This design was run with a modified .lib file in place of the original IHP SG13G2 PDK's. Gate delays, capacitances and power were changed (see the excerpt below), so these are not the results of the original IHP SG13G2. The PDK's .lef, .gds and wire RC files are unchanged.

<file path="config.mk">
export PLATFORM = ihp-sg13g2
export DESIGN_NAME = avalon_mm_arbiter
export DESIGN_NICKNAME = d
export VERILOG_FILES = /design/src/rtl/avalon_mm_arbiter.sv
export SDC_FILE = /design/constraint.sdc
export NUM_CORES = 1
export LEC_CHECK = 0
export BUFFER_PORTS_ARGS = -buffer_cell sg13g2_buf_4
export CAP_MARGIN = 20
export CORE_ASPECT_RATIO = 1.2
export CORE_MARGIN = 20
export CORE_UTILIZATION = 50
export CTS_CLUSTER_DIAMETER = 50
export DETAILED_ROUTE_END_ITERATION = 7
export LIB_FILES = /design/modified/sg13g2_stdcell_typ_1p20V_25C.lib
export PLACE_DENSITY = 0.91
export SLEW_MARGIN = 15
export SYNTH_ARGS = -nofsm -noshare
export SYNTH_HDL_FRONTEND = slang
export SYNTH_SLANG_ARGS = --single-unit
</file>
<file path="constraint.sdc">
create_clock -name clk_clk -period 1.45 [get_ports clk_clk]
set_input_delay 0.0725 -clock clk_clk [delete_from_list [all_inputs] [get_ports clk_clk]]
set_output_delay 0.0725 -clock clk_clk [all_outputs]
set_load 0.02 [all_outputs]
</file>
<file path="src/rtl/avalon_mm_arbiter.sv">
// Two-port round-robin Avalon-MM arbiter with one shared master port.
// Ports: s0_*/s1_* requester slaves, m_* shared master, grant, stray_rdv.
module avalon_mm_arbiter #(
  parameter int ADDR_W  = 32,
  parameter int DATA_W  = 32,
  parameter int TIMEOUT = 1024
) (
  input  logic                clk_clk,
  input  logic                reset_reset_n,
  input  logic [ADDR_W-1:0]   s0_address,
  input  logic                s0_read,
  input  logic                s0_write,
  input  logic [DATA_W-1:0]   s0_writedata,
  input  logic [DATA_W/8-1:0] s0_byteenable,
  output logic                s0_waitrequest,
  output logic [DATA_W-1:0]   s0_readdata,
  output logic                s0_readdatavalid,
  output logic                s0_response,
  input  logic [ADDR_W-1:0]   s1_address,
  input  logic                s1_read,
  input  logic                s1_write,
  input  logic [DATA_W-1:0]   s1_writedata,
  input  logic [DATA_W/8-1:0] s1_byteenable,
  output logic                s1_waitrequest,
  output logic [DATA_W-1:0]   s1_readdata,
  output logic                s1_readdatavalid,
  output logic                s1_response,
  output logic [ADDR_W-1:0]   m_address,
  output logic [DATA_W-1:0]   m_writedata,
  output logic [DATA_W/8-1:0] m_byteenable,
  output logic                m_read,
  output logic                m_write,
  input  logic                m_waitrequest,
  input  logic [DATA_W-1:0]   m_readdata,
  input  logic                m_readdatavalid,
  output logic [1:0]          grant,
  output logic                stray_rdv
);

  localparam int BE_W  = DATA_W / 8;
  localparam int CNT_W = $clog2(TIMEOUT);

  typedef enum logic [1:0] {
    IDLE,
    ISSUE,
    WAIT_RD
  } state_t;

  state_t              state_q, state_d;
  logic [1:0]          grant_q, grant_d;
  logic                last_q, last_d;
  logic [ADDR_W-1:0]   cmd_addr;
  logic [DATA_W-1:0]   cmd_wdata;
  logic [BE_W-1:0]     cmd_be;
  logic                cmd_wr;
  logic [CNT_W-1:0]    cnt_q;
  logic [1:0]          rdv_q;
  logic [1:0]          resp_q;
  logic [DATA_W-1:0]   rdata0_q, rdata1_q;
  logic                stray_q;

  logic req0, req1, pick1;
  logic load, sel1;
  logic rd_done, to_done, done;
  logic accept;

  assign req0 = s0_read | s0_write;
  assign req1 = s1_read | s1_write;

  // s1 wins when alone, or on a tie when s0 was served last.
  assign pick1 = req1 & (~req0 | ~last_q);

  always_comb begin
    state_d = state_q;
    grant_d = grant_q;
    last_d  = last_q;
    load    = 1'b0;
    sel1    = 1'b0;
    rd_done = 1'b0;
    to_done = 1'b0;
    case (state_q)
      IDLE: begin
        if (req0 | req1) begin
          load    = 1'b1;
          sel1    = pick1;
          grant_d = pick1 ? 2'b10 : 2'b01;
          last_d  = pick1;
          state_d = ISSUE;
        end
      end
      ISSUE: begin
        if (!m_waitrequest) begin
          if (cmd_wr) begin
            state_d = IDLE;
            grant_d = 2'b00;
          end else begin
            state_d = WAIT_RD;
          end
        end
      end
      WAIT_RD: begin
        if (m_readdatavalid) begin
          rd_done = 1'b1;
          state_d = IDLE;
          grant_d = 2'b00;
        end else if (cnt_q == CNT_W'(TIMEOUT - 1)) begin
          to_done = 1'b1;
          state_d = IDLE;
          grant_d = 2'b00;
        end
      end
      default: begin
        state_d = IDLE;
        grant_d = 2'b00;
      end
    endcase
  end

  assign done = rd_done | to_done;

  always_ff @(posedge clk_clk) begin
    if (!reset_reset_n) begin
      state_q   <= IDLE;
      grant_q   <= 2'b00;
      last_q    <= 1'b1;
      cmd_addr  <= '0;
      cmd_wdata <= '0;
      cmd_be    <= '0;
      cmd_wr    <= 1'b0;
      cnt_q     <= '0;
      rdv_q     <= 2'b00;
      resp_q    <= 2'b00;
      rdata0_q  <= '0;
      rdata1_q  <= '0;
      stray_q   <= 1'b0;
    end else begin
      state_q <= state_d;
      grant_q <= grant_d;
      last_q  <= last_d;
      if (load) begin
        cmd_addr  <= sel1 ? s1_address : s0_address;
        cmd_wdata <= sel1 ? s1_writedata : s0_writedata;
        cmd_be    <= sel1 ? s1_byteenable : s0_byteenable;
        // write has priority when both strobes are up
        cmd_wr    <= sel1 ? s1_write : s0_write;
      end
      cnt_q  <= (state_q == WAIT_RD) ? cnt_q + 1'b1 : '0;
      rdv_q  <= done ? grant_q : 2'b00;
      resp_q <= to_done ? grant_q : 2'b00;
      if (done && grant_q[0])
        rdata0_q <= to_done ? '0 : m_readdata;
      if (done && grant_q[1])
        rdata1_q <= to_done ? '0 : m_readdata;
      if (m_readdatavalid && state_q != WAIT_RD)
        stray_q <= 1'b1;
    end
  end

  assign accept = (state_q == ISSUE) & ~m_waitrequest;

  assign m_address    = cmd_addr;
  assign m_writedata  = cmd_wdata;
  assign m_byteenable = cmd_be;
  assign m_read       = (state_q == ISSUE) & ~cmd_wr;
  assign m_write      = (state_q == ISSUE) & cmd_wr;

  assign s0_waitrequest   = ~(accept & grant_q[0]);
  assign s1_waitrequest   = ~(accept & grant_q[1]);
  assign s0_readdata      = rdata0_q;
  assign s1_readdata      = rdata1_q;
  assign s0_readdatavalid = rdv_q[0];
  assign s1_readdatavalid = rdv_q[1];
  assign s0_response      = resp_q[0];
  assign s1_response      = resp_q[1];

  assign grant     = grant_q;
  assign stray_rdv = stray_q;

endmodule

</file>
<file path="ihp-sg13g2_excerpts/config.mk">
# From ihp-sg13g2/config.mk (excerpt)
# A value set with ?= is a default, which the design's own settings replace.
export DONT_USE_CELLS += \
sg13g2_lgcp_1 \
sg13g2_sighold \
sg13g2_slgcp_1 \
sg13g2_dfrbp_2
export IO_PLACER_V ?= Metal2
export IO_PLACER_H ?= Metal3
export CORE_MARGIN ?= 17.5
export PLACE_DENSITY ?= 0.65
export MIN_ROUTING_LAYER    ?= Metal2
export MAX_ROUTING_LAYER    ?= Metal5
</file>
<file path="ihp-sg13g2_excerpts/tech.lef">
# From ihp-sg13g2/lef/sg13g2_tech.lef (excerpt)
LAYER Metal2
  TYPE ROUTING ;
  DIRECTION VERTICAL ;
  PITCH 0.48 ;
  WIDTH 0.20 ;
END Metal2
LAYER Metal3
  TYPE ROUTING ;
  DIRECTION HORIZONTAL ;
  PITCH 0.42 ;
  WIDTH 0.20 ;
END Metal3
LAYER Metal4
  TYPE ROUTING ;
  DIRECTION VERTICAL ;
  PITCH 0.48 ;
  WIDTH 0.20 ;
END Metal4
LAYER Metal5
  TYPE ROUTING ;
  DIRECTION HORIZONTAL ;
  PITCH 0.42 ;
  WIDTH 0.20 ;
END Metal5
# From ihp-sg13g2/lef/sg13g2_stdcell.lef (excerpt)
SITE CoreSite
  CLASS CORE ;
  SIZE 0.48 BY 3.78 ;
END CoreSite
</file>
<file path="ihp-sg13g2_excerpts/setRC.tcl">
# From ihp-sg13g2/setRC.tcl (excerpt)
# Resistance in kohm and capacitance in pF, per um of wire. Final timing uses extracted values instead.
set_layer_rc -layer Metal2 -resistance 2.53519E-03 -capacitance 1.69121E-04
set_layer_rc -layer Metal3 -resistance 1.54329E-03 -capacitance 1.82832E-04
set_layer_rc -layer Metal4 -resistance 6.31424E-04 -capacitance 1.66454E-04
set_layer_rc -layer Metal5 -resistance 6.84051E-04 -capacitance 8.57431E-05
set_wire_rc -signal -resistance 2.07259E-03 -capacitance 1.73072E-04
set_wire_rc -clock -resistance 2.48603E-03 -capacitance 1.44812E-04
</file>
<file path="ihp-sg13g2_excerpts/modified/cells.lib">
/* Modified .lib (not the original IHP SG13G2 values) */
/* An excerpt, not the whole library; the values are the modified ones that the flow read. Cells:
   for some kinds of gate, the type with the most instances after synthesis of run 1. It also covers
   part of the worst setup path after layout of run 1. Some of that path's arcs have their delay
   table, with only the index points near the path's slews and loads. Of an arc's conditions, only
   those that set its delay on the path are kept. Further tables are examples, with their first few
   index points only. Other cells, attributes and tables are omitted. */
/* /design/modified/sg13g2_stdcell_typ_1p20V_25C.lib (modified) */
library (sg13g2_stdcell_typ_1p20V_25C) {
  delay_model : table_lookup;
  capacitive_load_unit (1,pf);
  leakage_power_unit : "1pW";
  time_unit : "1ns";
  voltage_unit : "1V";
  input_threshold_pct_fall : 50;
  input_threshold_pct_rise : 50;
  nom_voltage : 1.2;
  output_threshold_pct_fall : 50;
  output_threshold_pct_rise : 50;
  slew_lower_threshold_pct_fall : 20;
  slew_lower_threshold_pct_rise : 20;
  slew_upper_threshold_pct_fall : 80;
  slew_upper_threshold_pct_rise : 80;
  power_lut_template (POWER_7x7ds1) {
    variable_1 : input_transition_time;
    variable_2 : total_output_net_capacitance;
  }
  lu_table_template (TIMING_DELAY_7x7ds1) {
    variable_1 : input_net_transition;
    variable_2 : total_output_net_capacitance;
  }
  power_lut_template (passive_POWER_7x1ds1) {
    variable_1 : input_transition_time;
  }
  cell (sg13g2_a21o_1) {
    area : 12.7008;
    cell_leakage_power : 139.3;
    pin (X) {
      direction : "output";
      function : "((A1*A2)+B1)";
      timing () {
        related_pin : "B1";
        timing_sense : positive_unate;
        timing_type : combinational;
        when : "(A1 * !A2)";
        cell_rise (TIMING_DELAY_7x7ds1) {
          index_1 ("0.0186, 0.0966, 0.174, 0.3294");
          index_2 ("0.001, 0.0234, 0.039");
          values ( \
            "0.0386125, 0.0870029, 0.118591", \
            "0.0634725, 0.113002, 0.144689", \
            "0.078986, 0.130219, 0.161919", \
            "0.100633, 0.155337, 0.186992" \
          );
        }
      }
      internal_power () {
        related_pin : "B1";
        rise_power (POWER_7x7ds1) {
          index_1 ("0.0186, 0.0966, 0.174");
          index_2 ("0.001, 0.0234");
          values ( \
            "0.0061412, 0.0065501", \
            "0.00579136, 0.00613839", \
            "0.00579832, 0.00602943" \
          );
        }
      }
    }
    pin (A1) {
      direction : "input";
      capacitance : 0.00250017;
      rise_capacitance : 0.00249318;
      fall_capacitance : 0.00250717;
    }
    pin (A2) {
      direction : "input";
      capacitance : 0.00258275;
      rise_capacitance : 0.00262328;
      fall_capacitance : 0.00254222;
    }
    pin (B1) {
      direction : "input";
      capacitance : 0.0024211;
      rise_capacitance : 0.00248028;
      fall_capacitance : 0.00236193;
    }
  }
  cell (sg13g2_a221oi_1) {
    area : 14.5152;
    pin (Y) {
      direction : "output";
      function : "!((A1*A2)+(B1*B2)+C1)";
      timing () {
        related_pin : "C1";
        timing_sense : negative_unate;
        timing_type : combinational;
        when : "(!A1 * !A2 * B1 * !B2)";
        cell_rise (TIMING_DELAY_7x7ds1) {
          index_1 ("0.0186, 0.0966");
          index_2 ("0.001, 0.0234, 0.039");
          values ( \
            "0.0444098, 0.166356, 0.249439", \
            "0.0651404, 0.189931, 0.273378" \
          );
        }
      }
    }
    pin (A1) {
      direction : "input";
      capacitance : 0.00272923;
      rise_capacitance : 0.00270595;
      fall_capacitance : 0.0027525;
    }
    pin (A2) {
      direction : "input";
      capacitance : 0.00276227;
      rise_capacitance : 0.0028067;
      fall_capacitance : 0.00271785;
    }
    pin (B1) {
      direction : "input";
      capacitance : 0.00269057;
      rise_capacitance : 0.00268291;
      fall_capacitance : 0.00269822;
    }
    pin (B2) {
      direction : "input";
      capacitance : 0.00277894;
      rise_capacitance : 0.00283843;
      fall_capacitance : 0.00271946;
    }
    pin (C1) {
      direction : "input";
      capacitance : 0.00262743;
      rise_capacitance : 0.0026987;
      fall_capacitance : 0.00255616;
    }
  }
  cell (sg13g2_and2_1) {
    area : 9.072;
    cell_leakage_power : 149.995;
    pin (X) {
      direction : "output";
      function : "(A*B)";
      timing () {
        related_pin : "A";
        timing_sense : positive_unate;
        timing_type : combinational;
        cell_rise (TIMING_DELAY_7x7ds1) {
          index_1 ("0.0186, 0.0966, 0.174");
          index_2 ("0.001, 0.0234");
          values ( \
            "0.0841978, 0.171554", \
            "0.125079, 0.213671", \
            "0.151906, 0.241548" \
          );
        }
      }
    }
    pin (A) {
      direction : "input";
      capacitance : 0.00221203;
      rise_capacitance : 0.0022136;
      fall_capacitance : 0.00221044;
    }
    pin (B) {
      direction : "input";
      capacitance : 0.00220642;
      rise_capacitance : 0.00225286;
      fall_capacitance : 0.00215998;
    }
  }
  cell (sg13g2_buf_1) {
    area : 7.2576;
    cell_leakage_power : 57.3648;
    pin (X) {
      direction : "output";
      function : "A";
    }
    pin (A) {
      direction : "input";
      capacitance : 0.00289714;
      rise_capacitance : 0.00293469;
      fall_capacitance : 0.00285958;
    }
  }
  cell (sg13g2_buf_2) {
    area : 9.072;
    pin (X) {
      direction : "output";
      function : "A";
      timing () {
        related_pin : "A";
        timing_sense : positive_unate;
        timing_type : combinational;
        cell_fall (TIMING_DELAY_7x7ds1) {
          index_1 ("0.0186, 0.0966, 0.174");
          index_2 ("0.001, 0.0468");
          values ( \
            "0.0641001, 0.128696", \
            "0.102195, 0.168156", \
            "0.127241, 0.195202" \
          );
        }
      }
    }
    pin (A) {
      direction : "input";
      capacitance : 0.00335265;
      rise_capacitance : 0.00340864;
      fall_capacitance : 0.00329667;
    }
  }
  cell (sg13g2_buf_4) {
    area : 14.5152;
    pin (X) {
      direction : "output";
      function : "A";
      timing () {
        related_pin : "A";
        timing_sense : positive_unate;
        timing_type : combinational;
        cell_fall (TIMING_DELAY_7x7ds1) {
          index_1 ("0.0186, 0.0966, 0.174, 0.3294, 0.6408");
          index_2 ("0.001, 0.0936");
          values ( \
            "0.0655668, 0.132978", \
            "0.104837, 0.173308", \
            "0.130751, 0.201412", \
            "0.167626, 0.243373", \
            "0.216351, 0.301899" \
          );
        }
      }
    }
    pin (A) {
      direction : "input";
      capacitance : 0.00473875;
      rise_capacitance : 0.00493978;
      fall_capacitance : 0.00453774;
    }
  }
  cell (sg13g2_dfrbpq_1) {
    area : 48.9888;
    cell_leakage_power : 347.151;
    pin (Q) {
      direction : "output";
      function : "IQ";
      timing () {
        related_pin : "CLK";
        timing_sense : non_unate;
        timing_type : rising_edge;
        cell_fall (TIMING_DELAY_7x7ds1) {
          index_1 ("0.0186, 0.0966, 0.174");
          index_2 ("0.001, 0.0234");
          values ( \
            "0.180513, 0.244668", \
            "0.224516, 0.288818", \
            "0.254097, 0.318365" \
          );
        }
      }
    }
    pin (CLK) {
      direction : "input";
      capacitance : 0.00246502;
      rise_capacitance : 0.00264272;
      fall_capacitance : 0.00225769;
      internal_power () {
        rise_power (passive_POWER_7x1ds1) {
          index_1 ("0.0186, 0.0966, 0.174");
          values ( \
            "0.0131457, 0.012686, 0.0127174" \
          );
        }
      }
    }
    pin (D) {
      direction : "input";
      capacitance : 0.00126346;
      rise_capacitance : 0.00125448;
      fall_capacitance : 0.00127245;
    }
    pin (RESET_B) {
      direction : "input";
      capacitance : 0.00452713;
      rise_capacitance : 0.00453597;
      fall_capacitance : 0.00451976;
    }
    ff (IQ,IQN) {
      clear : "RESET_B'";
      clocked_on : "CLK";
      next_state : "D";
    }
  }
  cell (sg13g2_inv_1) {
    area : 5.4432;
    cell_leakage_power : 44.7323;
    pin (Y) {
      direction : "output";
      function : "!(A)";
      timing () {
        related_pin : "A";
        timing_sense : negative_unate;
        timing_type : combinational;
        cell_rise (TIMING_DELAY_7x7ds1) {
          index_1 ("0.0186, 0.0966, 0.174");
          index_2 ("0.001, 0.0234, 0.039");
          values ( \
            "0.0189195, 0.0781051, 0.117886", \
            "0.0366467, 0.117189, 0.158555", \
            "0.0455026, 0.148148, 0.194338" \
          );
        }
      }
      internal_power () {
        related_pin : "A";
        rise_power (POWER_7x7ds1) {
          index_1 ("0.0186, 0.0966, 0.174");
          index_2 ("0.001, 0.0234");
          values ( \
            "0.000941389, 0.00121057", \
            "0.00094111, 0.00106073", \
            "0.00105487, 0.00102619" \
          );
        }
      }
    }
    pin (A) {
      direction : "input";
      capacitance : 0.00332624;
      rise_capacitance : 0.00338627;
      fall_capacitance : 0.00326622;
    }
  }
  cell (sg13g2_nand3_1) {
    area : 9.072;
    cell_leakage_power : 50.5672;
    pin (Y) {
      direction : "output";
      function : "!(A*B*C)";
      timing () {
        related_pin : "B";
        timing_sense : negative_unate;
        timing_type : combinational;
        cell_fall (TIMING_DELAY_7x7ds1) {
          index_1 ("0.0966, 0.174");
          index_2 ("0.001, 0.0234, 0.039");
          values ( \
            "0.091989, 0.258755, 0.367181", \
            "0.111867, 0.295349, 0.405667" \
          );
        }
      }
    }
    pin (A) {
      direction : "input";
      capacitance : 0.0037149;
      rise_capacitance : 0.0037613;
      fall_capacitance : 0.0036685;
    }
    pin (B) {
      direction : "input";
      capacitance : 0.00388224;
      rise_capacitance : 0.00401823;
      fall_capacitance : 0.00374625;
    }
    pin (C) {
      direction : "input";
      capacitance : 0.00384313;
      rise_capacitance : 0.00399932;
      fall_capacitance : 0.00368694;
    }
  }
  cell (sg13g2_nor2_1) {
    area : 7.2576;
    cell_leakage_power : 42.291;
    pin (Y) {
      direction : "output";
      function : "!(A+B)";
    }
    pin (A) {
      direction : "input";
      capacitance : 0.00361841;
      rise_capacitance : 0.00358449;
      fall_capacitance : 0.00365232;
    }
    pin (B) {
      direction : "input";
      capacitance : 0.00347368;
      rise_capacitance : 0.0035614;
      fall_capacitance : 0.00338595;
    }
  }
  cell (sg13g2_nor2_2) {
    area : 10.8864;
    pin (Y) {
      direction : "output";
      function : "!(A+B)";
      timing () {
        related_pin : "A";
        timing_sense : negative_unate;
        timing_type : combinational;
        cell_rise (TIMING_DELAY_7x7ds1) {
          index_1 ("0.0186, 0.0966");
          index_2 ("0.001, 0.0234, 0.039, 0.0648");
          values ( \
            "0.0386067, 0.104079, 0.148529, 0.221716", \
            "0.0614735, 0.13416, 0.17939, 0.252992" \
          );
        }
      }
    }
    pin (A) {
      direction : "input";
      capacitance : 0.00690595;
      rise_capacitance : 0.00685154;
      fall_capacitance : 0.00696036;
    }
    pin (B) {
      direction : "input";
      capacitance : 0.00666914;
      rise_capacitance : 0.00684383;
      fall_capacitance : 0.00649444;
    }
  }
  cell (sg13g2_o21ai_1) {
    area : 9.072;
    cell_leakage_power : 117.775;
    pin (Y) {
      direction : "output";
      function : "!((A1+A2)*B1)";
      timing () {
        related_pin : "A1";
        timing_sense : negative_unate;
        timing_type : combinational;
        cell_rise (TIMING_DELAY_7x7ds1) {
          index_1 ("0.0186, 0.0966, 0.174");
          index_2 ("0.001, 0.0234");
          values ( \
            "0.0574837, 0.192319", \
            "0.0819995, 0.220188", \
            "0.0979402, 0.244038" \
          );
        }
      }
    }
    pin (A1) {
      direction : "input";
      capacitance : 0.00407958;
      rise_capacitance : 0.00419166;
      fall_capacitance : 0.00396749;
    }
    pin (A2) {
      direction : "input";
      capacitance : 0.00404213;
      rise_capacitance : 0.00426832;
      fall_capacitance : 0.00381593;
    }
    pin (B1) {
      direction : "input";
      capacitance : 0.00388365;
      rise_capacitance : 0.00399254;
      fall_capacitance : 0.00377476;
    }
  }
  cell (sg13g2_or4_1) {
    area : 14.5152;
    cell_leakage_power : 137.761;
    pin (X) {
      direction : "output";
      function : "(A+B+C+D)";
      timing () {
        related_pin : "A";
        timing_sense : positive_unate;
        timing_type : combinational;
        cell_rise (TIMING_DELAY_7x7ds1) {
          index_1 ("0.0186, 0.0966, 0.174");
          index_2 ("0.001, 0.0234");
          values ( \
            "0.056742, 0.11524", \
            "0.0929292, 0.151299", \
            "0.117935, 0.177342" \
          );
        }
      }
    }
    pin (A) {
      direction : "input";
      capacitance : 0.00274312;
      rise_capacitance : 0.00275708;
      fall_capacitance : 0.00272916;
    }
    pin (B) {
      direction : "input";
      capacitance : 0.00264698;
      rise_capacitance : 0.00268419;
      fall_capacitance : 0.00260978;
    }
    pin (C) {
      direction : "input";
      capacitance : 0.00261225;
      rise_capacitance : 0.00266629;
      fall_capacitance : 0.00255823;
    }
    pin (D) {
      direction : "input";
      capacitance : 0.00252523;
      rise_capacitance : 0.00263576;
      fall_capacitance : 0.00241469;
    }
  }
  cell (sg13g2_tiehi) {
    area : 7.2576;
    cell_leakage_power : 57.4854;
    pin (L_HI) {
      direction : "output";
      function : "1";
    }
  }
  cell (sg13g2_xor2_1) {
    area : 14.5152;
    cell_leakage_power : 133.068;
    pin (X) {
      direction : "output";
      function : "(A^B)";
      timing () {
        related_pin : "A";
        timing_sense : non_unate;
        timing_type : combinational;
        cell_rise (TIMING_DELAY_7x7ds1) {
          index_1 ("0.0186, 0.0966");
          index_2 ("0.001, 0.0234");
          values ( \
            "0.0675351, 0.219267", \
            "0.100441, 0.257332" \
          );
        }
      }
    }
    pin (A) {
      direction : "input";
      capacitance : 0.00551546;
      rise_capacitance : 0.0055811;
      fall_capacitance : 0.0054498;
    }
    pin (B) {
      direction : "input";
      capacitance : 0.00493019;
      rise_capacitance : 0.0050081;
      fall_capacitance : 0.00485227;
    }
  }
}
</file>
# results with the modified .lib
-- The excerpt's cells in the synthesized netlist of run 1
- cells by type (cell ; number ; area of all instances (µm²)):
    dfrbpq_1 ; 153 ; 7495.3
    inv_1 ; 141 ; 767.5
    a21o_1 ; 100 ; 1270.1
    a221oi_1 ; 72 ; 1045.1
    and2_1 ; 38 ; 344.7
    nand3_1 ; 38 ; 344.7
    buf_1 ; 23 ; 166.9
    buf_2 ; 21 ; 190.5
    nor2_1 ; 19 ; 137.9
    buf_4 ; 9 ; 130.6
    xor2_1 ; 6 ; 87.1
    o21ai_1 ; 4 ; 36.3
    or4_1 ; 2 ; 29.0
    nor2_2 ; 1 ; 10.9
    tiehi ; 1 ; 7.3
    types not in the excerpt (16) ; 124 ; 1440.6
    total ; 752 ; 13504.6

-- Slew, load and delay along the final worst setup path of run 1
With extracted wires. A load is pins plus wire; the timer also models wire resistance, so a delay can differ from the table's value at that load.
- kind: register to register
- launch clock arrival: 0.4280 ns
- arcs (cell ; timing arc ; edges ; wire delay to the input (ns) ; input transition (ns) ; fanout ; output load (pF) ; arc delay (ns) ; output arrival (ns)):
    dfrbpq_1 ; CLK to Q ; rise to fall ; 0.0000 ; 0.0294 ; 2 ; 0.0142 ; 0.2243 ; 0.6523
    nor2_2 ; A to Y ; fall to rise ; 0.0001 ; 0.0604 ; 4 ; 0.0267 ; 0.1296 ; 0.7820
    nand3_1 ; B to Y ; rise to fall ; 0.0004 ; 0.1224 ; 1 ; 0.0177 ; 0.2266 ; 1.0090
    buf_4 ; A to X ; fall to fall ; 0.0005 ; 0.1980 ; 7 ; 0.0423 ; 0.1679 ; 1.1773
    buf_4 ; A to X ; fall to fall ; 0.0011 ; 0.0536 ; 8 ; 0.0526 ; 0.1198 ; 1.2982
    buf_2 ; A to X ; fall to fall ; 0.0024 ; 0.0573 ; 8 ; 0.0464 ; 0.1470 ; 1.4476
    buf_2 ; A to X ; fall to fall ; 0.0011 ; 0.0857 ; 8 ; 0.0457 ; 0.1601 ; 1.6088
    a221oi_1 ; C1 to Y ; fall to rise ; 0.0015 ; 0.0874 ; 1 ; 0.0114 ; 0.1203 ; 1.7306
    a21o_1 ; B1 to X ; rise to rise ; 0.0002 ; 0.1480 ; 1 ; 0.0057 ; 0.0843 ; 1.8152
- arrival time: 1.8152 ns
- required time: 1.7409 ns
- path slack: -0.0743 ns

# results with the modified .lib
==> run metrics, run 1 <==
pre-CTS setup slack -0.0426 ns; Critical Path Start Type flip-flop; WL Metal2 28300 µm; Post-Syn Area per Cell 18.0 µm²; Sum Neg Setup Slack -0.890 ns; post-synth top area cell dfrbpq_1; WL Metal4 between 9000 and 10000 µm; DRT Pass-1 Iters 4; Core ar. 26000 µm²; WS Path Type flip-flop to flip-flop; combinational power share 0.137; Die Wd 190 µm; Slew headroom 0.851; tap cell count 0; initial detailed-routing violation count approximately 1100; final worst slack -0.0743 ns; Seq/Total Area, Yosys 0.555; placed instance area 19300 µm²; Power Dens Cells between 500 and 600 nW/µm²; Hold WS 0.139 ns; vias per cell 6.69; Sw Ratio 0.235; post-DP HPWL 31100 µm; Clk Latency, worst-skew pair about 0.44 ns; RSZ-0062 raised after global routing true; #FFs+latches synth 153; Pleak 294 nW; TritonCTS sink count 153; initial antenna violation count 1; Top delay family on crit path buffers and inverters; Worst path max stage delay about 0.23 ns; Max-Cap Viols 0; global-route wire length before repair 82300 µm; Netlist Area Pre-Place 13500 µm²; endpoint class of the critical path flip-flop; area of the multi-input gates 4390 µm²; setup skew after layout roughly 0.013 ns; period utilisation layout 1.05; failing checks fanout limit, setup timing; Die Y 220 µm; worst vdd ir 5.68 mV; Yosys top cell area share 0.555; vias after detailed routing 10129; Power Internal 10.0 mW; H-tree levels 5; Cell Chain, Critical Path nor2_2 > nand3_1 > buf_4 > buf_4 > buf_2 > buf_2 > a221oi_1 > a21o_1; Die ar. between 40000 and 50000 µm²; NetSw 3.08 mW; nets between 1500 and 2000; Netlist cell types 31; Fillers 506; Final Hold Vio Count 0; Root Buffer buf_8; Critical Path AT roughly 1.8 ns; cell row count 46; Clock Path Buffers 3; Metal3 routed WL 24600 µm; post-layout minimum cycle time ~1.5 ns; CTS tree built; overall power 13.1 mW; max-fanout violation count 1; post-route ant nets 0; slowest CP cell nand3_1; yosys warns 1; Reg area 7500 µm²; clk slew on worst S/H paths approximately 0.03 ns; GRT Total Usage 0.181; worst slew pin tran 0.374 ns; largest net degree at the start of global routing 17; share of cells above drive strength 1 0.277; Area growth syn-to-layout 77.8%; vias in the first global route 9483; global route overflow 0; CP Buf/Inv Count 4; Worst EP required between 1.5 and 2 ns; Port Buffers 318; worst hold path type primary input to flip-flop; Synth Instances approximately 750; final setup violation count 30; IO Count 319; CTS Buf Count 49; drc violations 0; Initial Utilization 0.519; f_max 656 MHz; total wire length 62100 µm; largest fanout on the critical path 8; clock share of power 0.299; fin. max-slew vios 0; drt wl/cell approximately 41 µm; Finished Cell Area 24000 µm²; GPL Wtd Cong roughly 0.65; status finished with violations; part of the power in registers 0.563; largest cells by area after synthesis dfrbpq_1 56%, a21o_1 9.4%, a221oi_1 7.7%, inv_1 5.7%, nand4_1 2.8%
logic make-up after synthesis:
kind of cell / after synthesis / share of synthesized area
compound gates: 214 / 0.200
buf+inv: 210 / 0.121
simple gates: 165 / 0.114
flops: 153 / 0.555
xor+xnor: 9 / 0.00967
other cells: 1 / 0.000537
cell usage in the layout (no fill, tap or decap), drive strengths merged:
| cell type | synthesis | routed |
|---|---|---|
| buf | 69 | 504 |
| dlygate4sd3 | 0 | 172 |
| tiehi | 1 | 153 |
| dfrbpq | 153 | 153 |
| inv | 141 | 141 |
| a21o | 100 | 100 |
| a221oi | 72 | 72 |
| a21oi | 38 | 38 |
| nand3 | 38 | 38 |
| and2 | 38 | 38 |
| nand4 | 35 | 35 |
| nor2 | 20 | 20 |
| nand2 | 14 | 14 |
| nor3 | 6 | 6 |
| xor2 | 6 | 6 |
| o21ai | 4 | 4 |
| nor2b | 4 | 4 |
| xnor2 | 3 | 3 |
| nand3b | 2 | 2 |
| or4 | 2 | 2 |
| antennanp | 0 | 1 |
| or2 | 1 | 1 |
| and4 | 1 | 1 |
| nand2b | 1 | 1 |
| and3 | 1 | 1 |
| nor4 | 1 | 1 |
| or3 | 1 | 1 |
| dlygate4sd2 | 0 | 1 |
per-stage QoR:
step / std cells / util
floorplan: 904 / -
global route: 1513 / 0.922
detailed placement: 1265 / 0.742
finish: 1513 / 0.922
global placement: 1263 / 0.741
CTS: 1497 / 0.912
timing repair:
action,in CTS,in global routing
setup endpoints to repair,27,93
pin swaps,5,11
cloned,0,0
hold buffers,173,5
setup buffers,3,15
resized for setup,9,31
endpoints found under the hold margin,146,5
layer usage:
metal / track usage / share of wire / up-vias
Metal5: 0 / 0.0017 / -
Metal4: 0.0451 / 0.15 / 17
Metal3: 0.250 / 0.40 / 1033
Metal2: 0.458 / 0.46 / 4999
Metal1: - / - / 4080
registers in the layout (all words and copies together), names as in the netlist:
signal        cells
last_q            1
resp_q            2
grant             2
m_byteenable      4
cnt_q            10
stray_rdv         1
s0_readdata      32
m_address        32
cmd_wr            1
state_q           2
rdv_q             2
m_writedata      32
s1_readdata      32
synthesized netlist by cell type, drive strengths merged:
cell / number
dfrbpq: 153
inv: 141
a21o: 100
a221oi: 72
buf: 69
a21oi: 38
and2: 38
nand3: 38
nand4: 35
nor2: 20
nand2: 14
nor3: 6
xor2: 6
nor2b: 4
o21ai: 4
xnor2: 3
nand3b: 2
or4: 2
and3: 1
and4: 1
nand2b: 1
nor4: 1
or2: 1
or3: 1
tiehi: 1
power by group through the flow:
stage	Clock, mW	Combinational (mW)	Sequential (mW)
2_1_floorplan	0	0.501	7.51
3_3_place_gp	0	1.24	7.39
3_5_place_dp	0	1.27	7.41
4_1_cts	3.73	1.52	7.35
5_1_grt	4.05	1.88	7.40
6_report	3.93	1.80	7.40
layout make-up:
type                    count  area share
diodes                      1    0.000227
clock buffers              56      0.0648
inverters                 141      0.0320
multi-input cells         388       0.183
flip-flops and latches    153       0.312
tie cells                 153      0.0463
repair buffers            621       0.362
worst paths after layout:
kind                         from               to  slack (ns)  cells past startpoint
setup / recovery       state_q[0]  m_byteenable[1]       -0.07                      8
hold / removal            s1_read         grant[0]        0.14                      5
hold reg to reg   m_writedata[20]  m_writedata[20]        0.32                      1
setup reg to reg       state_q[0]  m_byteenable[1]       -0.07                      8
worst register-to-register path, stage by stage (launching register included):
cell and delay (ns):
dfrbpq_1 0.22, nor2_2 0.13, nand3_1 0.23, buf_4 0.17, buf_4 0.12, buf_2 0.15
buf_2 0.16, a221oi_1 0.12, a21o_1 0.08
No activity file was read; power rests on OpenSTA's default activity.
==> run 2, diff against run 1 <==
--- a/config.mk
+++ b/config.mk
@@ -8,3 +8,2 @@
 export BUFFER_PORTS_ARGS = -buffer_cell sg13g2_buf_4
-export CAP_MARGIN = 20
 export CORE_ASPECT_RATIO = 1.2
--- a/constraint.sdc
+++ b/constraint.sdc
@@ -3,2 +3,2 @@
 set_output_delay 0.0725 -clock clk_clk [all_outputs]
-set_load 0.02 [all_outputs]
+set_load 0.1 [all_outputs]
# results with the modified .lib
==> run 2 against run 1 <==
Effect of this change: the run still ends with fanout limit, setup timing unresolved; routed wire length increased by 9.0%; register-to-register slack about the same; non-clock buffer count shrank 17; fmax down 0.99%; critical path depth rose by 1; sequential cell count unchanged; clock skew up 0.0064 ns; critical path type is now primary input to flip-flop.
==> run metrics, run 2 (same netlist as run 1, synthesis figures left out) <==
GRT Total Usage 0.186 (was 0.181); WL Metal4 13000 µm (was 9150 µm); hold path start s1_write (was s1_read); post-DP HPWL 32100 µm (was 31100 µm); setup slack, reg-to-reg -0.08 ns (was -0.07 ns); RSZ-0062 raised after global routing true (unchanged); GPL Wtd Cong 0.644 (was 0.647); initial detailed-routing violation count 1735 (was 1087); Crit path top cell by count buf_8; setup skew after layout 0.0189 ns (was 0.0126 ns); Port Buffers 318 (unchanged); tap cell count 0 (unchanged); Die Y 220 µm (unchanged); max-fanout violation count 1 (unchanged); dpl cells 1246 (was 1265); initial antenna violation count 0 (was 1); final worst slack -0.0896 ns (was -0.0743 ns); TritonCTS sink count 153 (unchanged); worst slew pin tran 0.275 ns (was 0.374 ns); endpoint class of the critical path flip-flop (unchanged); Die Wd 190 µm (unchanged); Final Hold Vio Count 0 (unchanged); Slew headroom 0.890 (was 0.851); nets 1666 (was 1683); final setup violation count 42 (was 30); global-route wire length before repair 84000 µm (was 82300 µm); cell row count 46 (unchanged); overall power 14.1 mW (was 13.1 mW); Die ar. 41800 µm² (unchanged); CTS tree built (unchanged); f_max 650 MHz (was 656 MHz); total wire length 67700 µm (was 62100 µm); DRT Pass-1 Iters 5 (was 4); area of the multi-input gates 4400 µm² (was 4390 µm²); Area growth syn-to-layout 79.5% (was 77.8%); WS Path Type primary input to flip-flop (was flip-flop to flip-flop); largest fanout on the critical path 8 (unchanged); fin. max-slew vios 0 (unchanged); failing checks fanout limit, setup timing (unchanged); H-tree levels 5 (unchanged); post-route insts no fill 1496 (was 1513); Core ar. 26000 µm² (unchanged); Fillers 456 (was 506); Worst Hold End grant[0] (unchanged); Worst EP required 1.76 ns (was 1.74 ns); Critical Path Start Type primary input (was flip-flop); Metal3 routed WL 26000 µm (was 24600 µm); CTS Buf Count 49 (unchanged); worst vdd ir 10.2 mV (was 5.68 mV); IO Count 319 (unchanged); period utilisation layout 1.06 (was 1.05); vias per cell 7.06 (was 6.69); post-route ant nets 0 (unchanged); Reg2Reg Depth 7 (was 8); share of cells above drive strength 1 0.293 (was 0.277); Root Buffer buf_8 (unchanged); vias in the first global route 9614 (was 9483); Hold WS 0.117 ns (was 0.139 ns); clk slew on worst S/H paths 0.03 ns (about the same); drt wl/cell 45.2 µm (was 41.1 µm); Cell Chain, Critical Path dlygate4sd3_1 > buf_4 > o21ai_1 > and2_2 > buf_8 > buf_8 > buf_1 > a221oi_1 > a21o_1 (was nor2_2 > nand3_1 > buf_4 > buf_4 > buf_2 > buf_2 > a221oi_1 > a21o_1); placed instance area 19300 µm² (about the same); Max-Cap Viols 0 (unchanged); Post-Route Utilization 0.931 (was 0.922); drc violations 0 (unchanged); Critical Path AT 1.85 ns (was 1.82 ns); largest net degree at the start of global routing 17 (unchanged); vias after detailed routing 10560 (was 10129); worst hold path type primary input to flip-flop (unchanged); most common cell after layout, fill and taps aside buf_4 (unchanged); Reg2Reg Capture Point m_address[3] (was m_byteenable[1]); Sum Neg Setup Slack -1.45 ns (was -0.890 ns); Antenna Cells 0 (was 1); global route overflow 0 (unchanged); Power Dens Cells 582 nW/µm² (was 547 nW/µm²); status finished with violations (unchanged); Reg area 7500 µm² (unchanged); WL Metal2 28300 µm (about the same); slowest CP cell dlygate4sd3_1 (was nand3_1); pre-CTS setup slack 0.0225 ns (was -0.0426 ns); Clock Path Buffers 3 (unchanged); Clk Latency, worst-skew pair 0.45 ns (was 0.44 ns); R2R Path Start last_q (was state_q[0]); Hold Path Stages 5 (unchanged); post-layout minimum cycle time 1.54 ns (was 1.52 ns); Initial Utilization 0.519 (unchanged); Finished Cell Area 24200 µm² (was 24000 µm²); Worst path max stage delay 0.42 ns (was 0.23 ns); Pleak 294 nW (about the same); most frequent cells in the layout 324 x buf_4, 174 x dlygate4sd3_1, 153 x tiehi (was 328 x buf_4, 172 x dlygate4sd3_1, 153 x tiehi)
==> run 2: cell count changes in the layout (fill, tap and decap cells not counted), moves of 2 or more <==
cell and change:
buf_8 +12, buf_1 -36, buf_16 +4, dlygate4sd3_1 +2
buf_4 -4, buf_2 +7
==> run 2: critical path: cells and delay by family <==
kind / cells / cell delay, ns
AOI/OAI and AO/OA: 3 / 0.44
buffers and inverters: 5 / 0.97
and+or+nand+nor: 1 / 0.37
==> run 2: worst max-delay path by stage <==
stage                           from              end  slack [ns]  cells after the start
after CTS                 state_q[1]   s1_readdata[6]       0.003                      6
after global routing      state_q[0]  m_byteenable[0]       -0.12                      9
final                       s0_write     m_address[3]       -0.09                      9
after detailed placement     s0_read     m_address[3]        0.02                      8
after floorplan             grant[1]  s1_readdata[10]       0.007                      6
after global placement    state_q[1]     m_address[6]        0.12                      7
==> run 2: area by class of cell <==
class | count | area share
Sequential cell | 153 | 0.309
Timing Repair Buffer | 604 | 0.367
Inverter | 141 | 0.0317
Multi-Input combinational cell | 388 | 0.181
Tie cell | 153 | 0.0458
Clock buffer | 57 | 0.0644
==> run 2: what timing repair did <==
action | CTS | global route
hold buffers | 175 | 0
endpoints found under the hold margin | 145 | 0
setup buffers | 2 | 17
resized for setup | 12 | 47
setup endpoints to repair | 4 | 121
pin swaps | 1 | 16
==> run 2: power by group <==
group          internal, mW  switching, mW
clock                  2.11           1.84
combinational         0.786           1.94
sequential             7.23          0.196
total                  10.1           3.98
==> run 2: routing by layer <==
layer   GRT usage  up-vias  part of all wire
Metal4     0.0585       58              0.19
Metal2      0.466     5120              0.42
Metal1          -     4048                 -
Metal5          0        -            0.0052
Metal3      0.253     1334              0.38
==> run 3, diff against run 2 <==
Settings changed: BUFFER_PORTS_ARGS -buffer_cell sg13g2_buf_4 to unset, CORE_UTILIZATION 50 to 56, DONT_BUFFER_PORTS set to 1, PLACE_DENSITY 0.91 to 0.84.
# results with the modified .lib
==> run 3 against run 2 <==
Effect of this change: the run ends with fanout limit unresolved; worst setup slack improved by 0.12 ns; worst hold slack lost 0.042 ns; final area decreased by 16%; first-iteration DRC count fell by 34%; routed wire length decreased by 24%; sequential share of layout area grew 5.9 points; via count down 16%; fmax grew 8.2%; critical path depth fell by 1.
==> run metrics, run 3 (same netlist as run 1, synthesis figures left out) <==
status finished with violations (unchanged); failing checks fanout limit (was fanout limit, setup timing); Worst path max stage delay 0.24 ns (was 0.42 ns); WS Path Type flip-flop to flip-flop (was primary input to flip-flop); global route overflow 0 (unchanged); global-route wire length before repair 70900 µm (was 84000 µm); Die Y 210 µm (was 220 µm); part of the power in registers 0.552 (was 0.526); initial antenna violation count 0 (unchanged); worst hold path type primary input to flip-flop (unchanged); Critical Path AT 1.71 ns (was 1.85 ns); Area growth syn-to-layout 50.8% (was 79.5%); TritonCTS sink count 153 (unchanged); endpoint class of the critical path flip-flop (unchanged); worst slew pin tran 0.550 ns (was 0.275 ns); Cell Chain, Critical Path o21ai_1 > and2_2 > buf_4 > buf_4 > buf_4 > buf_2 > a221oi_1 > a21o_1 (was dlygate4sd3_1 > buf_4 > o21ai_1 > and2_2 > buf_8 > buf_8 > buf_1 > a221oi_1 > a21o_1); tap cell count 0 (unchanged); post-route insts no fill 1319 (was 1496); WL Metal4 7340 µm (was 13000 µm); Reg2Reg Depth 8 (was 7); Worst EP required 1.74 ns (was 1.76 ns); Critical Path Start Type flip-flop (was primary input); clk slew on worst S/H paths 0.03 ns (about the same); Power Dens Cells 656 nW/µm² (was 582 nW/µm²); NetSw 3.55 mW (was 3.98 mW); Root Buffer buf_8 (unchanged); WL Metal2 24600 µm (was 28300 µm); Sum Neg Setup Slack 0 ns (was -1.45 ns); Power Internal 9.82 mW (was 10.1 mW); drt wl/cell 39.2 µm (was 45.2 µm); period utilisation layout 0.982 (was 1.06); vias after detailed routing 8861 (was 10560); nets 1488 (was 1666); setup skew after layout 0.0118 ns (was 0.0189 ns); total wire length 51700 µm (was 67700 µm); Reg2Reg Capture Point m_address[14] (was m_address[3]); Crit path top cell by count buf_4 (was buf_8); f_max 702 MHz (was 650 MHz); Finished Cell Area 20400 µm² (was 24200 µm²); CTS Buf Count 49 (unchanged); largest fanout on the critical path 8 (unchanged); Core ar. 23600 µm² (was 26000 µm²); Fillers 624 (was 456); DRT Pass-1 Iters 5 (unchanged); vias per cell 6.72 (was 7.06); CTS tree built (unchanged); H-tree levels 5 (unchanged); Clock Path Buffers 3 (unchanged); share of cells above drive strength 1 0.0797 (was 0.293); Initial Utilization 0.573 (was 0.519); largest net degree at the start of global routing 36 (was 17); post-DP HPWL 26700 µm (was 32100 µm); max-fanout violation count 1 (unchanged); crit path from last_q (was s0_write); Pleak 311 nW (was 294 nW); dpl cells 1068 (was 1246); Die ar. 38200 µm² (was 41800 µm²); Final Hold Vio Count 0 (unchanged); GPL Wtd Cong 0.675 (was 0.644); R2R Path Start last_q (unchanged); placed instance area 15600 µm² (was 19300 µm²); post-route ant nets 0 (unchanged); Die Wd 182 µm (was 190 µm); worst vdd ir 41.5 mV (was 10.2 mV); Clk Latency, worst-skew pair 0.43 ns (was 0.45 ns); combinational power share 0.161 (was 0.193); clock share of power 0.287 (was 0.280); final setup violation count 0 (was 42); Max-Cap Viols 0 (unchanged); fin. max-slew vios 0 (unchanged); most frequent cells in the layout 210 x buf_1, 180 x dlygate4sd3_1, 153 x tiehi (was 324 x buf_4, 174 x dlygate4sd3_1, 153 x tiehi); Sw Ratio 0.266 (was 0.282); GRT Total Usage 0.170 (was 0.186); slowest CP cell dfrbpq_1 (was dlygate4sd3_1); IO Count 319 (unchanged); post-layout minimum cycle time 1.42 ns (was 1.54 ns); Port Buffers 0 (was 318); Metal3 routed WL 19600 µm (was 26000 µm); vias in the first global route 8361 (was 9614); Hold Path Stages 4 (was 5); initial detailed-routing violation count 1137 (was 1735); setup slack, reg-to-reg 0.03 ns (was -0.08 ns); cell row count 44 (was 46); drc violations 0 (unchanged); most common cell after layout, fill and taps aside buf_1 (was buf_4); CP endpoint m_address[14] (was m_address[3]); Slew headroom 0.781 (was 0.890)
## run 3: final cells by class
type | count | area (µm²) | share of cell area
Antenna cell | 1 | 5.44 | 0.000267
Tie cell | 153 | 1110 | 0.0545
Sequential cell | 153 | 7500 | 0.368
Multi-Input combinational cell | 388 | 4390 | 0.215
Timing Repair Buffer | 426 | 5040 | 0.247
Inverter | 141 | 769 | 0.0378
Clock buffer | 57 | 1560 | 0.0767
## run 3: timing repair
action / CTS / global route
gates cloned: 0 / 0
setup buffers: 0 / 7
hold endpoints to repair: 153 / 1
endpoints found under the setup margin: 4 / 94
hold buffers: 180 / 1
resized for setup: 12 / 19
pin swaps: 0 / 6
## run 3: per-layer routing
layer | global-route usage | up-vias | share of wire
Metal1 | - | 3682 | -
Metal2 | 0.445 | 4255 | 0.48
Metal3 | 0.222 | 894 | 0.38
Metal4 | 0.0445 | 30 | 0.14
Metal5 | 0.000182 | - | 0.0022
## run 3: power by group through the flow
stage          logic, mW  clock network, mW  registers, mW
2_1_floorplan      0.523                  0           8.25
3_3_place_gp        1.67                  0           7.38
3_5_place_dp        1.69                  0           7.39
4_1_cts             1.95               3.69           7.33
5_1_grt             2.23               4.00           7.39
6_report            2.16               3.84           7.38
## run 3: worst min-delay path by stage
stage                          startpoint              end
after floorplan            m_readdata[10]  s0_readdata[10]
after global placement     m_readdata[23]  s0_readdata[23]
after detailed placement    reset_reset_n           last_q
after CTS                 m_readdatavalid  s1_readdata[22]
after global routing      m_readdatavalid  s1_readdata[22]
final                     m_readdatavalid  s1_readdata[13]
## run 3: worst max-delay path: cells and delay by family (launching register included)
| kind | cells | cell delay [ns] |
|---|---|---|
| AND/OR/NAND/NOR | 1 | 0.24 |
| flip-flops | 1 | 0.24 |
| AO/OA/AOI/OAI | 3 | 0.26 |
| buffers and inverters | 4 | 0.54 |
## run 3: per-stage QoR
stage | power, mW | util | setup WS [ns] | hold WS (ns)
floorplan | 8.77 | - | 0.00735 | 0.188
global placement | 9.05 | 0.664 | 0.0496 | 0.190
detailed placement | 9.08 | 0.664 | 0.0156 | 0.192
CTS | 13.0 | 0.857 | 0.000582 | 0.0456
global route | 13.6 | 0.865 | -0.0221 | 0.0726
finish | 13.4 | 0.865 | 0.0265 | 0.0754
